## src/rtl/keypad_scan_decoder.sv

```systemverilog
// 4x4 matrix keypad scanner: walks one active-low column, debounces the synchronised rows,
// and pulses valid for one cycle with the hex code of each accepted key press.
module keypad_scan_decoder #(
    parameter int SCAN_DIV         = 250_000,
    parameter int DEBOUNCE_SAMPLES = 4
) (
    input  logic       clk,
    input  logic       reset,
    input  logic [3:0] keyPad_row,
    output logic [3:0] keyPad_column,
    output logic [3:0] digit,
    output logic       valid,
    output logic       key_down
);
    localparam int SW = $clog2(SCAN_DIV);
    localparam int CW = $clog2(DEBOUNCE_SAMPLES + 1);
    localparam logic [SW-1:0] SLOT_LAST = SW'(SCAN_DIV - 1);
    localparam logic [CW-1:0] CNT_LAST  = CW'(DEBOUNCE_SAMPLES - 1);

    typedef enum logic [1:0] {SCAN, DEBOUNCE, HELD} state_t;

    state_t        state;
    logic [3:0]    rs_meta;
    logic [3:0]    rs;
    logic [SW-1:0] slot;
    logic [CW-1:0] cnt;
    logic [1:0]    col;
    logic [1:0]    lat_row;
    logic          sample;
    logic          one_low;
    logic [1:0]    low_row;

    function automatic logic [3:0] key_code(input logic [1:0] r, input logic [1:0] c);
        logic [3:0] code;
        case ({r, c})
            4'h0: code = 4'h1;
            4'h1: code = 4'h2;
            4'h2: code = 4'h3;
            4'h3: code = 4'hA;
            4'h4: code = 4'h4;
            4'h5: code = 4'h5;
            4'h6: code = 4'h6;
            4'h7: code = 4'hB;
            4'h8: code = 4'h7;
            4'h9: code = 4'h8;
            4'hA: code = 4'h9;
            4'hB: code = 4'hC;
            4'hC: code = 4'h0;
            4'hD: code = 4'hF;
            4'hE: code = 4'hE;
            default: code = 4'hD;
        endcase
        return code;
    endfunction

    assign sample        = (slot == SLOT_LAST);
    assign keyPad_column = ~(4'b0001 << col);

    // Exactly one low row is a press; none or several low rows are ignored.
    always_comb begin
        one_low = 1'b1;
        low_row = 2'd0;
        case (rs)
            4'b1110: low_row = 2'd0;
            4'b1101: low_row = 2'd1;
            4'b1011: low_row = 2'd2;
            4'b0111: low_row = 2'd3;
            default: one_low = 1'b0;
        endcase
    end

    always_ff @(posedge clk or negedge reset) begin
        if (!reset) begin
            state    <= SCAN;
            rs_meta  <= 4'hF;
            rs       <= 4'hF;
            slot     <= '0;
            cnt      <= '0;
            col      <= 2'd0;
            lat_row  <= 2'd0;
            digit    <= 4'h0;
            valid    <= 1'b0;
            key_down <= 1'b0;
        end else begin
            rs_meta <= keyPad_row;
            rs      <= rs_meta;
            valid   <= 1'b0;
            slot    <= sample ? '0 : slot + 1'b1;
            if (sample) begin
                case (state)
                    SCAN: begin
                        if (one_low) begin
                            lat_row <= low_row;
                            if (DEBOUNCE_SAMPLES == 1) begin
                                digit    <= key_code(low_row, col);
                                valid    <= 1'b1;
                                key_down <= 1'b1;
                                cnt      <= '0;
                                state    <= HELD;
                            end else begin
                                cnt   <= CW'(1);
                                state <= DEBOUNCE;
                            end
                        end else begin
                            col <= col + 2'd1;
                        end
                    end
                    DEBOUNCE: begin
                        if (one_low && low_row == lat_row) begin
                            if (cnt == CNT_LAST) begin
                                digit    <= key_code(lat_row, col);
                                valid    <= 1'b1;
                                key_down <= 1'b1;
                                cnt      <= '0;
                                state    <= HELD;
                            end else begin
                                cnt <= cnt + CW'(1);
                            end
                        end else begin
                            cnt   <= '0;
                            col   <= col + 2'd1;
                            state <= SCAN;
                        end
                    end
                    HELD: begin
                        // Only a run of all-high samples ends a hold; any low row restarts the run.
                        if (rs == 4'hF) begin
                            if (cnt == CNT_LAST) begin
                                cnt      <= '0;
                                col      <= col + 2'd1;
                                key_down <= 1'b0;
                                state    <= SCAN;
                            end else begin
                                cnt <= cnt + CW'(1);
                            end
                        end else begin
                            cnt <= '0;
                        end
                    end
                    default: state <= SCAN;
                endcase
            end
        end
    end
endmodule

```

## config.mk

```make
export PLATFORM = ihp-sg13g2
export DESIGN_NAME = keypad_scan_decoder
export DESIGN_NICKNAME = d
export VERILOG_FILES = /design/src/rtl/keypad_scan_decoder.sv
export SDC_FILE = /design/constraint.sdc
export NUM_CORES = 1
export LEC_CHECK = 0
export BUFFER_PORTS_ARGS = -buffer_cell sg13g2_buf_2
export CAP_MARGIN = 30
export CORE_MARGIN = 24
export CORE_UTILIZATION = 53
export DETAILED_ROUTE_END_ITERATION = 16
export GPL_TIMING_DRIVEN = 0
export HOLD_SLACK_MARGIN = 0.15
export MAX_ROUTING_LAYER = Metal4
export PLACE_DENSITY = 0.77
export SETUP_SLACK_MARGIN = 0.3
export SLEW_MARGIN = 10
export SYNTH_ARGS = -nofsm -noshare
export SYNTH_HDL_FRONTEND = slang
export SYNTH_SLANG_ARGS = --single-unit
```

## constraint.sdc

```tcl
create_clock -name clk -period 1.1 [get_ports clk]
set_input_delay 0 -clock clk [delete_from_list [all_inputs] [get_ports clk]]
set_output_delay 0 -clock clk [all_outputs]
set_load 0.01 [all_outputs]
```

==> flow_metrics.tcl, run 1 <==
set metrics [dict create \
    path_common_cell "buf_2" \
    fillers 260 \
    gr-total-overflow 0 \
    final_cell_mix "47 x buf_1, 30 x buf_2, 24 x dfrbpq_1" \
    synth.distinct_cells 31 \
    netlist_top_cells_area "dfrbpq_1 56%, xnor2_1 4.8%, nand2_1 3.6%, o21ai_1 3.5%, xor2_1 2.8%" \
    ant_nets 0 \
    wire_per_inst_um 23.3 \
    p_leak_nw 138 \
    regArea_mm2 0.00204 \
    tap-cell-count 0 \
    synthCells 198 \
    drv_slew 0 \
    syn_avg_cell_area_um2 18.2 \
    cpMaxStageDelayCell "and4_2" \
    grt_pass1_vias 1718 \
    holdCritStartpoint "rs_meta[0]" \
    total_power_mw 2.75 \
    hold_path_class "reg -> reg" \
    max-cap-violations 0 \
    setup_viol 27 \
    cts_root_buffer "buf_4" \
    core_mm2 0.00652 \
    crit_path_start_kind "register" \
    die_w_um 130 \
    drt_iter0_drc 97 \
    antennaDiodeCount 0 \
    route.detailed.drc 0 \
    vias 1780 \
    viasPerCell 5.78 \
    cts_tree "built" \
    tightest_slew_ns 0.235 \
    syn_nets 204 \
    area_growth_pct 39.3 \
    htree_levels 3 \
    rows 21 \
    yosys_warnings 1 \
    yosys.area.top_type_share 0.559 \
    clkLatencyLatePin_ns 0.23 \
    drt_pass1_iterations 4 \
    track_usage 0.0755 \
    ir_drop_mv 8.30 \
    synth_top_cell_by_area "dfrbpq_1" \
    cp_slowest_stage_delay_ns 0.21 \
    cts_buffer_depth 2 \
    grt_pass1_wl_um 10500 \
    drive_gt1_frac 0.305 \
    grt_max_degree 9 \
    synth_area_mm2 0.00359 \
    postLayoutSetupSlackWorst_ns -0.205 \
    io_buffers 15 \
    crit_chain "and4_2 -> buf_1 -> nand4_1 -> buf_2 -> nor3_2 -> buf_2 -> nand2_2 -> xor2_1 -> nor2_1" \
    status "finished, violations left" \
    antenna_found_initial 0 \
    violations "setup timing" \
    finalHoldViolCount 0 \
    drv_fanout 0 \
    fmax_ghz 0.766 \
    skew_ns 0.00729 \
    path_max_fanout 4 \
    cts_sinks 41 \
    timing.final.crit_share 1.19 \
    critPathLaunch "slot[2]" \
    seq_area_frac_synth 0.559 \
    place_congestion 0.613 \
    layout_min_cycle_time_ns 1.31 \
    critPathCaptureType "register" \
    drt-total-wl_um 7180 \
    crit_arrival_ns 1.40 \
    multi_input_area_mm2 0.00152 \
    rsz0062_at_grt "yes" \
    path_clk_slew_ns 0.05 \
    die_y_um 130 \
    place_ws_ns -0.367 \
    required_ns 1.20 \
    final_common_cell "buf_1" \
    die_area_mm2 0.0170 \
    post-dp-hpwl_um 3750 \
    fin_area_mm2 0.00501 \
    io_pins 16 \
    relSlewSlack 0.906 \
    power.density_mw_per_mm2 549 \
    layout.nets 309 \
    initial_utilization 0.552 \
    place_area_mm2 0.00387 \
    numCtsBuffers 9 \
    synth-seq-cells 41 \
    timing.rr.start "slot[2]" \
    path_class "reg -> reg" \
]
## routing by layer
metal	share of wire	wire length, um	GRT usage
Metal2	0.58	4190	0.146
Metal3	0.38	2730	0.0796
Metal4	0.037	265	0
Metal5	0	0	-
## critical path, delay by kind of cell, from the launching register on
family        cells  cell delay [ns]
xor+xnor          1             0.11
flops             1             0.19
simple gates      5             0.55
buf+inv           3             0.32
## flip-flops by register name (all words and copies together), names as in the netlist
signal / cells
digit: 4
rs_meta: 4
valid: 1
lat_row: 2
slot: 18
col: 2
key_down: 1
rs: 4
cnt: 3
state: 2
## path summary, 6_finish.rpt
| kind | slack (ns) | end | depth (start not counted) |
|---|---|---|---|
| setup / recovery | -0.21 | slot[15] | 9 |
| hold / removal | 0.20 | rs[0] | 0 |
| setup reg to reg | -0.21 | slot[15] | 9 |
| hold reg to reg | 0.20 | rs[0] | 0 |
| max in group asynchronous | 0.54 | slot[11] | 4 |
| min in group asynchronous | 0.21 | rs_meta[1] | 3 |
## through the flow
step	hold WS, ns	instances	TNS [ns]	util
5_1_grt	0.204	308	-5.74	0.768
3_5_place_dp	0.112	224	-4.90	0.593
4_1_cts	0.197	284	-2.24	0.707
3_3_place_gp	0.109	213	-2.93	0.581
2_1_floorplan	0.0508	198	-0.595	-
6_report	0.196	308	-3.55	0.768
## cell usage after synthesis
cell type,instances
xor2_1,7
a22oi_1,3
nand3_1,11
a221oi_1,2
nor4_1,3
nand2_1,18
xnor2_1,12
nor2_2,1
nor3_1,3
a21oi_1,6
or4_1,1
and3_1,2
buf_2,2
mux2_1,5
and2_1,1
nor2_1,13
nor2b_1,3
nor3_2,2
inv_1,17
nor4_2,1
nor2b_2,1
nand4_1,7
and4_2,1
o21ai_1,14
or2_1,3
buf_1,2
buf_8,1
nand2b_1,6
a21o_1,6
nand3b_1,3
dfrbpq_1,41
## kinds of logic after synthesis
logic type | Yosys count | synth area share
multiplexers | 5 | 0.0252
flip-flops | 41 | 0.559
AND/OR/NAND/NOR | 80 | 0.209
XOR/XNOR | 19 | 0.0767
buffers and inverters | 22 | 0.0414
AO/OA/AOI/OAI | 31 | 0.0888
## timing repair
item	4_1_cts	5_1_grt
resized for setup	40	26
hold buffers	5	0
cloned	0	0
endpoints found under the hold margin	5	0
setup endpoints to repair	30	32
pin swaps	23	22
setup buffers	39	24
## power by group
group	switching, mW	internal (mW)
registers	0.00853	2.01
logic	0.0404	0.0308
clock network	0.342	0.319
total	0.391	2.36
## cell type report
| cell class | count | area share |
|---|---|---|
| clock inverters | 7 | 0.00761 |
| inverters | 17 | 0.0199 |
| repair buffers | 94 | 0.213 |
| flip-flops and latches | 41 | 0.407 |
| clock buffers | 9 | 0.0261 |
| multi-input cells | 135 | 0.303 |
| plain buffers | 5 | 0.0236 |
No activity file was read; power rests on OpenSTA's default activity.
==> run 2: changes to the inputs <==
--- a/config.mk
+++ b/config.mk
@@ -5,15 +5,16 @@
 export SDC_FILE = /design/constraint.sdc
 export NUM_CORES = 1
 export LEC_CHECK = 0
+export ABC_AREA = 1
 export BUFFER_PORTS_ARGS = -buffer_cell sg13g2_buf_2
-export CAP_MARGIN = 30
+export CAP_MARGIN = 20
 export CORE_MARGIN = 24
-export CORE_UTILIZATION = 53
+export CORE_UTILIZATION = 52
 export DETAILED_ROUTE_END_ITERATION = 16
 export GPL_TIMING_DRIVEN = 0
-export HOLD_SLACK_MARGIN = 0.15
+export HOLD_SLACK_MARGIN = 0.1
 export MAX_ROUTING_LAYER = Metal4
-export PLACE_DENSITY = 0.77
+export PLACE_DENSITY = 0.76
 export SETUP_SLACK_MARGIN = 0.3
 export SLEW_MARGIN = 10
 export SYNTH_ARGS = -nofsm -noshare
==> flow_metrics.tcl, run 2 <==
set metrics [dict create \
    htree_levels 3 \
    vias 1751 \
    timing.final.crit_share 1.30 \
    grt_pass1_wl_um 9550 \
    cpMaxStageDelayCell "dfrbpq_2" \
    grt_pass1_vias 1618 \
    cp_slowest_stage_delay_ns 0.20 \
    reg2reg_depth 9 \
    netlist_top_cells_area "dfrbpq_1 59%, nand2_1 7.0%, inv_1 5.1%, nor2_1 4.2%, o21ai_1 3.2%" \
    required_ns 1.21 \
    power.density_mw_per_mm2 592 \
    drive_gt1_frac 0.283 \
    die_y_um 129 \
    utilization 0.752 \
    cts_buffer_depth 2 \
    cts_root_buffer "buf_4" \
    antennaDiodeCount 0 \
    drt_pass1_iterations 4 \
    synth_area_mm2 0.00343 \
    final_cell_mix "61 x buf_1, 33 x dfrbpq_1, 29 x inv_1" \
    synthCells 208 \
    synth_commonest_cells "41 x dfrbpq_1, 33 x nand2_1, 32 x inv_1, 20 x nor2_1, 12 x o21ai_1" \
    area_growth_pct 34.6 \
    cp_num_buf_inv 2 \
    rows 20 \
    placedCellCount 230 \
    die_area_mm2 0.0167 \
    wire_per_inst_um 19.8 \
    whs_ns 0.194 \
    post-synth-top-count-cell "dfrbpq_1" \
    cts_sinks 41 \
    crit_path_start_kind "register" \
    yosys.area_share.simple 0.247 \
    p_leak_nw 126 \
    setup_tns_ns -4.64 \
    r2r_end "slot[14]" \
    path_max_fanout 6 \
    place_congestion 0.564 \
    top_register "slot" \
    antenna_found_initial 0 \
    place_area_mm2 0.00367 \
    cts_tree "built" \
    status "finished, violations left" \
    gr-total-overflow 0 \
    path_common_cell "nor3_2" \
    layout_min_cycle_time_ns 1.43 \
    yosys.area.top_type_share 0.586 \
    timing.rr.start "slot[2]" \
    syn_nets 214 \
    layout.nets 319 \
    postLayoutSetupSlackWorst_ns -0.332 \
    whs_endpoint "rs[1]" \
    setup_viol 28 \
    synth_comb_area_leader "simple AND/OR/NAND/NOR gates" \
    holdCritStartpoint "rs_meta[1]" \
    yosys_warnings 1 \
    relSlewSlack 0.906 \
    ir_drop_mv 17.8 \
    whs_path_depth 0 \
    finalHoldViolCount 0 \
    violations "setup timing" \
    tap-cell-count 0 \
    tightest_slew_ns 0.236 \
    fin_area_mm2 0.00461 \
    syn_avg_cell_area_um2 16.5 \
    crit_chain "inv_1 -> nor3_2 -> nand4_1 -> nor3_2 -> nand4_1 -> nor3_2 -> buf_2 -> o21ai_1 -> nor2_1" \
    track_usage 0.0737 \
    rrSetupSlack_ns -0.33 \
    path_class "reg -> reg" \
    synth_top_cell_by_area "dfrbpq_1" \
    skew_ns 0.00758 \
    seq_area_frac_synth 0.586 \
    synth_mux_area_frac 0.00529 \
    clkLatencyLatePin_ns 0.23 \
    synth-seq-cells 41 \
    critical_path.top_delay_family "simple AND/OR/NAND/NOR gates" \
    grt_max_degree 9 \
    place_ws_ns -0.604 \
    die_w_um 129 \
    yosys.area_share.xor_xnor 0.0466 \
    fin_cells 318 \
    drv_slew 0 \
    total_power_mw 2.73 \
    rsz0062_at_grt "yes" \
    critPathCaptureType "register" \
    max-cap-violations 0 \
    hold_path_class "reg -> reg" \
    final_common_cell "buf_1" \
    viasPerCell 5.51 \
    drt_iter0_drc 76 \
    synth.distinct_cells 20 \
    synth_ff_type "dfrbpq_1" \
    numCtsBuffers 9 \
    io_buffers 15 \
    fmax_ghz 0.698 \
    ant_nets 0 \
    crit_arrival_ns 1.54 \
    route.detailed.drc 0 \
    largest_reg_flops 18 \
    initial_utilization 0.559 \
    io_pins 16 \
    drv_fanout 0 \
    synth-compound-area-share 0.0651 \
    core_mm2 0.00613 \
    path_clk_slew_ns 0.04 \
    drt-total-wl_um 6310 \
    post-dp-hpwl_um 3600 \
]
## run 2: cell type report
type,count,area [um2]
clock buffer,9,131
clock inverter,7,38.1
fill,258,1520
inverter,32,203
multi-input combinational,135,1410
sequential,41,2020
timing repair buffer,94,813
## run 2: worst reg2reg max path: stages, from the launching register on
cell,delay [ns]
dfrbpq_2,0.20
inv_1,0.05
nor3_2,0.12
nand4_1,0.17
nor3_2,0.12
nand4_1,0.17
nor3_2,0.20
buf_2,0.14
o21ai_1,0.08
nor2_1,0.06
## run 2: metal layers
metal   global-route usage  routed length (um)
Metal5                   -                   0
Metal3              0.0783                2480
Metal2               0.141                3380
Metal4                   0                 446
## run 2: worst max-delay path by stage
stage / start / depth (start not counted) / slack [ns] / to
4_1_cts: slot[1] / 9 / -0.33 / slot[17]
5_1_grt: slot[1] / 9 / -0.43 / slot[17]
3_5_place_dp: slot[0] / 9 / -0.60 / slot[17]
3_3_place_gp: slot[1] / 9 / -0.60 / slot[17]
2_1_floorplan: slot[0] / 9 / -0.32 / slot[17]
6_report: slot[2] / 9 / -0.33 / slot[14]
## run 2: cell families (layout without fill, tap and decap cells)
family	count (synthesis)	in the layout
and+or+nand+nor	99	99
xor gates and xnor gates	11	11
AOI/OAI and AO/OA	24	24
buffers and inverters	32	142
DFF	41	41
muxes	1	1
## run 2: what timing repair did
action | CTS | global route
hold buffers | 5 | 0
endpoints found under the setup margin | 29 | 32
setup buffers | 49 | 18
hold endpoints to repair | 6 | 0
gates resized for setup | 14 | 33
pin swaps | 15 | 20
## run 2: report_power, final
| part | internal (mW) | switching (mW) |
|---|---|---|
| clock network | 0.319 | 0.338 |
| registers | 2.01 | 0.00527 |
| logic | 0.0290 | 0.0365 |
==> run 3: changes to the inputs <==
--- a/config.mk
+++ b/config.mk
@@ -8,6 +8,7 @@
 export ABC_AREA = 1
 export BUFFER_PORTS_ARGS = -buffer_cell sg13g2_buf_2
 export CAP_MARGIN = 20
+export CORE_ASPECT_RATIO = 0.75
 export CORE_MARGIN = 24
 export CORE_UTILIZATION = 52
 export DETAILED_ROUTE_END_ITERATION = 16
==> flow_metrics.tcl, run 3 (synthesis results as in run 2) <==
set metrics [dict create \
    post-dp-hpwl_um 3900 \
    core_mm2 0.00601 \
    whs_path_depth 0 \
    cp_num_buf_inv 9 \
    final_common_cell "dfrbpq_1" \
    relSlewSlack 0.905 \
    path_class "reg -> reg" \
    dr_wl_metal3_um 2690 \
    postLayoutSetupSlackWorst_ns -0.421 \
    rrSetupSlack_ns -0.42 \
    cp_slowest_stage_delay_ns 0.20 \
    internal_power_mw 2.35 \
    final_cell_mix "34 x dfrbpq_1, 31 x inv_1, 31 x buf_1" \
    tightest_slew_ns 0.238 \
    power_frac_comb 0.022 \
    crit_arrival_ns 1.62 \
    skew_ns 0.00559 \
    path_max_fanout 3 \
    path_clk_slew_ns 0.05 \
    drv_slew 0 \
    gr-total-overflow 0 \
    critPathCaptureType "register" \
    metal2_length_um 3270 \
    r2r_end "cnt[2]" \
    required_ns 1.20 \
    htree_levels 3 \
    die_area_mm2 0.0168 \
    violations "setup timing" \
    ant_nets 0 \
    area_growth_pct 30.7 \
    track_usage 0.0729 \
    total_power_mw 2.72 \
    vias 1639 \
    io_buffers 15 \
    antennaDiodeCount 0 \
    reg2reg_depth 13 \
    place_congestion 0.594 \
    fmax_ghz 0.658 \
    finalHoldViolCount 0 \
    drive_gt1_frac 0.315 \
    p_leak_nw 124 \
    timing.final.crit_share 1.38 \
    hold_path_class "reg -> reg" \
    grt_pass1_vias 1699 \
    drv_fanout 0 \
    rows 17 \
    cpMaxStageDelayCell "dfrbpq_2" \
    crit_chain "inv_2 -> nor3_2 -> buf_1 -> buf_1 -> buf_1 -> buf_2 -> buf_8 -> buf_1 -> buf_8 -> nand4_1 -> nor3_2 -> buf_2 -> a21oi_1" \
    power.density_mw_per_mm2 608 \
    cts_buffer_depth 2 \
    io_pins 16 \
    grt_max_degree 9 \
    largest_reg_flops 18 \
    p_sw_uw 374 \
    whs_endpoint "rs[2]" \
    drt_pass1_iterations 4 \
    cts_tree "built" \
    timing.rr.start "slot[2]" \
    rsz0062_at_grt "yes" \
    clock_power_share 0.240 \
    cts_sinks 41 \
    max-cap-violations 0 \
    tap-cell-count 0 \
    wire_per_inst_um 21.6 \
    critical_path.top_delay_family "buffers and inverters" \
    top_register "slot" \
    cts_root_buffer "buf_4" \
    die_y_um 118 \
    setup_viol 28 \
    p_seq_frac 0.738 \
    ir_drop_mv 3.75 \
    viasPerCell 5.67 \
    p_sw_frac 0.137 \
    path_common_cell "buf_1" \
    antenna_found_initial 0 \
    holdCritStartpoint "rs_meta[2]" \
    route.detailed.drc 0 \
    die_w_um 142 \
    utilization 0.745 \
    drt-total-wl_um 6250 \
    clkLatencyLatePin_ns 0.22 \
    initial_utilization 0.570 \
    crit_path_start_kind "register" \
    layout.nets 290 \
    layout_min_cycle_time_ns 1.52 \
    numCtsBuffers 9 \
    grt_pass1_wl_um 10000 \
    drt_iter0_drc 85 \
    wl_metal4_um 288 \
    status "finished, violations left" \
]
-- run 3: changes by cell type in the layout (fill, tap and decap cells not counted), sizes merged --
cell	delta
buf	-29
-- run 3: worst register-to-register path, stage by stage, from the launching register on --
cell and delay [ns]:
dfrbpq_2 0.20, inv_2 0.04, nor3_2 0.11, buf_1 0.09
buf_1 0.07, buf_1 0.07, buf_2 0.08, buf_8 0.07
buf_1 0.09, buf_8 0.08, nand4_1 0.17, nor3_2 0.16
buf_2 0.12, a21oi_1 0.06
-- run 3: cell type report --
cell class	instances	area (um2)
multi-input combinational	135	1420
clock buffer	9	131
timing repair buffer	65	670
inverter	32	203
sequential	41	2020
fill	275	1530
clock inverter	7	38.1
-- run 3: per-layer routing --
layer,vias to the layer above,share of wire,GRT usage
Metal1,867,-,-
Metal2,726,0.52,0.127
Metal3,46,0.43,0.0864
Metal4,0,0.046,0.00192
Metal5,-,0,-
-- run 3: timing repair --
action | CTS | global route
setup buffers | 29 | 10
pin swaps | 20 | 19
hold buffers | 5 | 0
endpoints found under the setup margin | 30 | 31
resized for setup | 33 | 20
endpoints found under the hold margin | 7 | 0
-- run 3: per-stage QoR --
stage | setup TNS (ns) | std cells | area (um2) | setup WS (ns) | hold slack [ns]
2_1_floorplan | -1.70 | 208 | 3480 | -0.323 | 0.0508
3_3_place_gp | -6.27 | 223 | 3620 | -0.592 | 0.109
3_5_place_dp | -6.73 | 229 | 3660 | -0.656 | 0.110
4_1_cts | -7.23 | 279 | 4310 | -0.366 | 0.200
5_1_grt | -12.88 | 289 | 4480 | -0.594 | 0.198
6_report | -9.17 | 289 | 4480 | -0.421 | 0.195
-- run 3: worst max path at each step --
stage,startpoint,cells past startpoint,end
detailed placement,slot[1],9,slot[17]
floorplan,slot[0],9,slot[17]
finish,slot[2],13,cnt[2]
CTS,slot[1],9,slot[17]
global placement,slot[1],9,slot[17]
global route,slot[0],10,slot[17]
-- run 3: power groups by stage --
| stage | combinational [mW] | clock (mW) | sequential [mW] |
|---|---|---|---|
| finish | 0.0604 | 0.653 | 2.01 |
| global route | 0.0669 | 0.736 | 2.01 |
| CTS | 0.0596 | 0.674 | 2.01 |
| detailed placement | 0.0471 | 0 | 2.03 |
| global placement | 0.0411 | 0 | 2.03 |
| floorplan | 0.0158 | 0 | 2.03 |
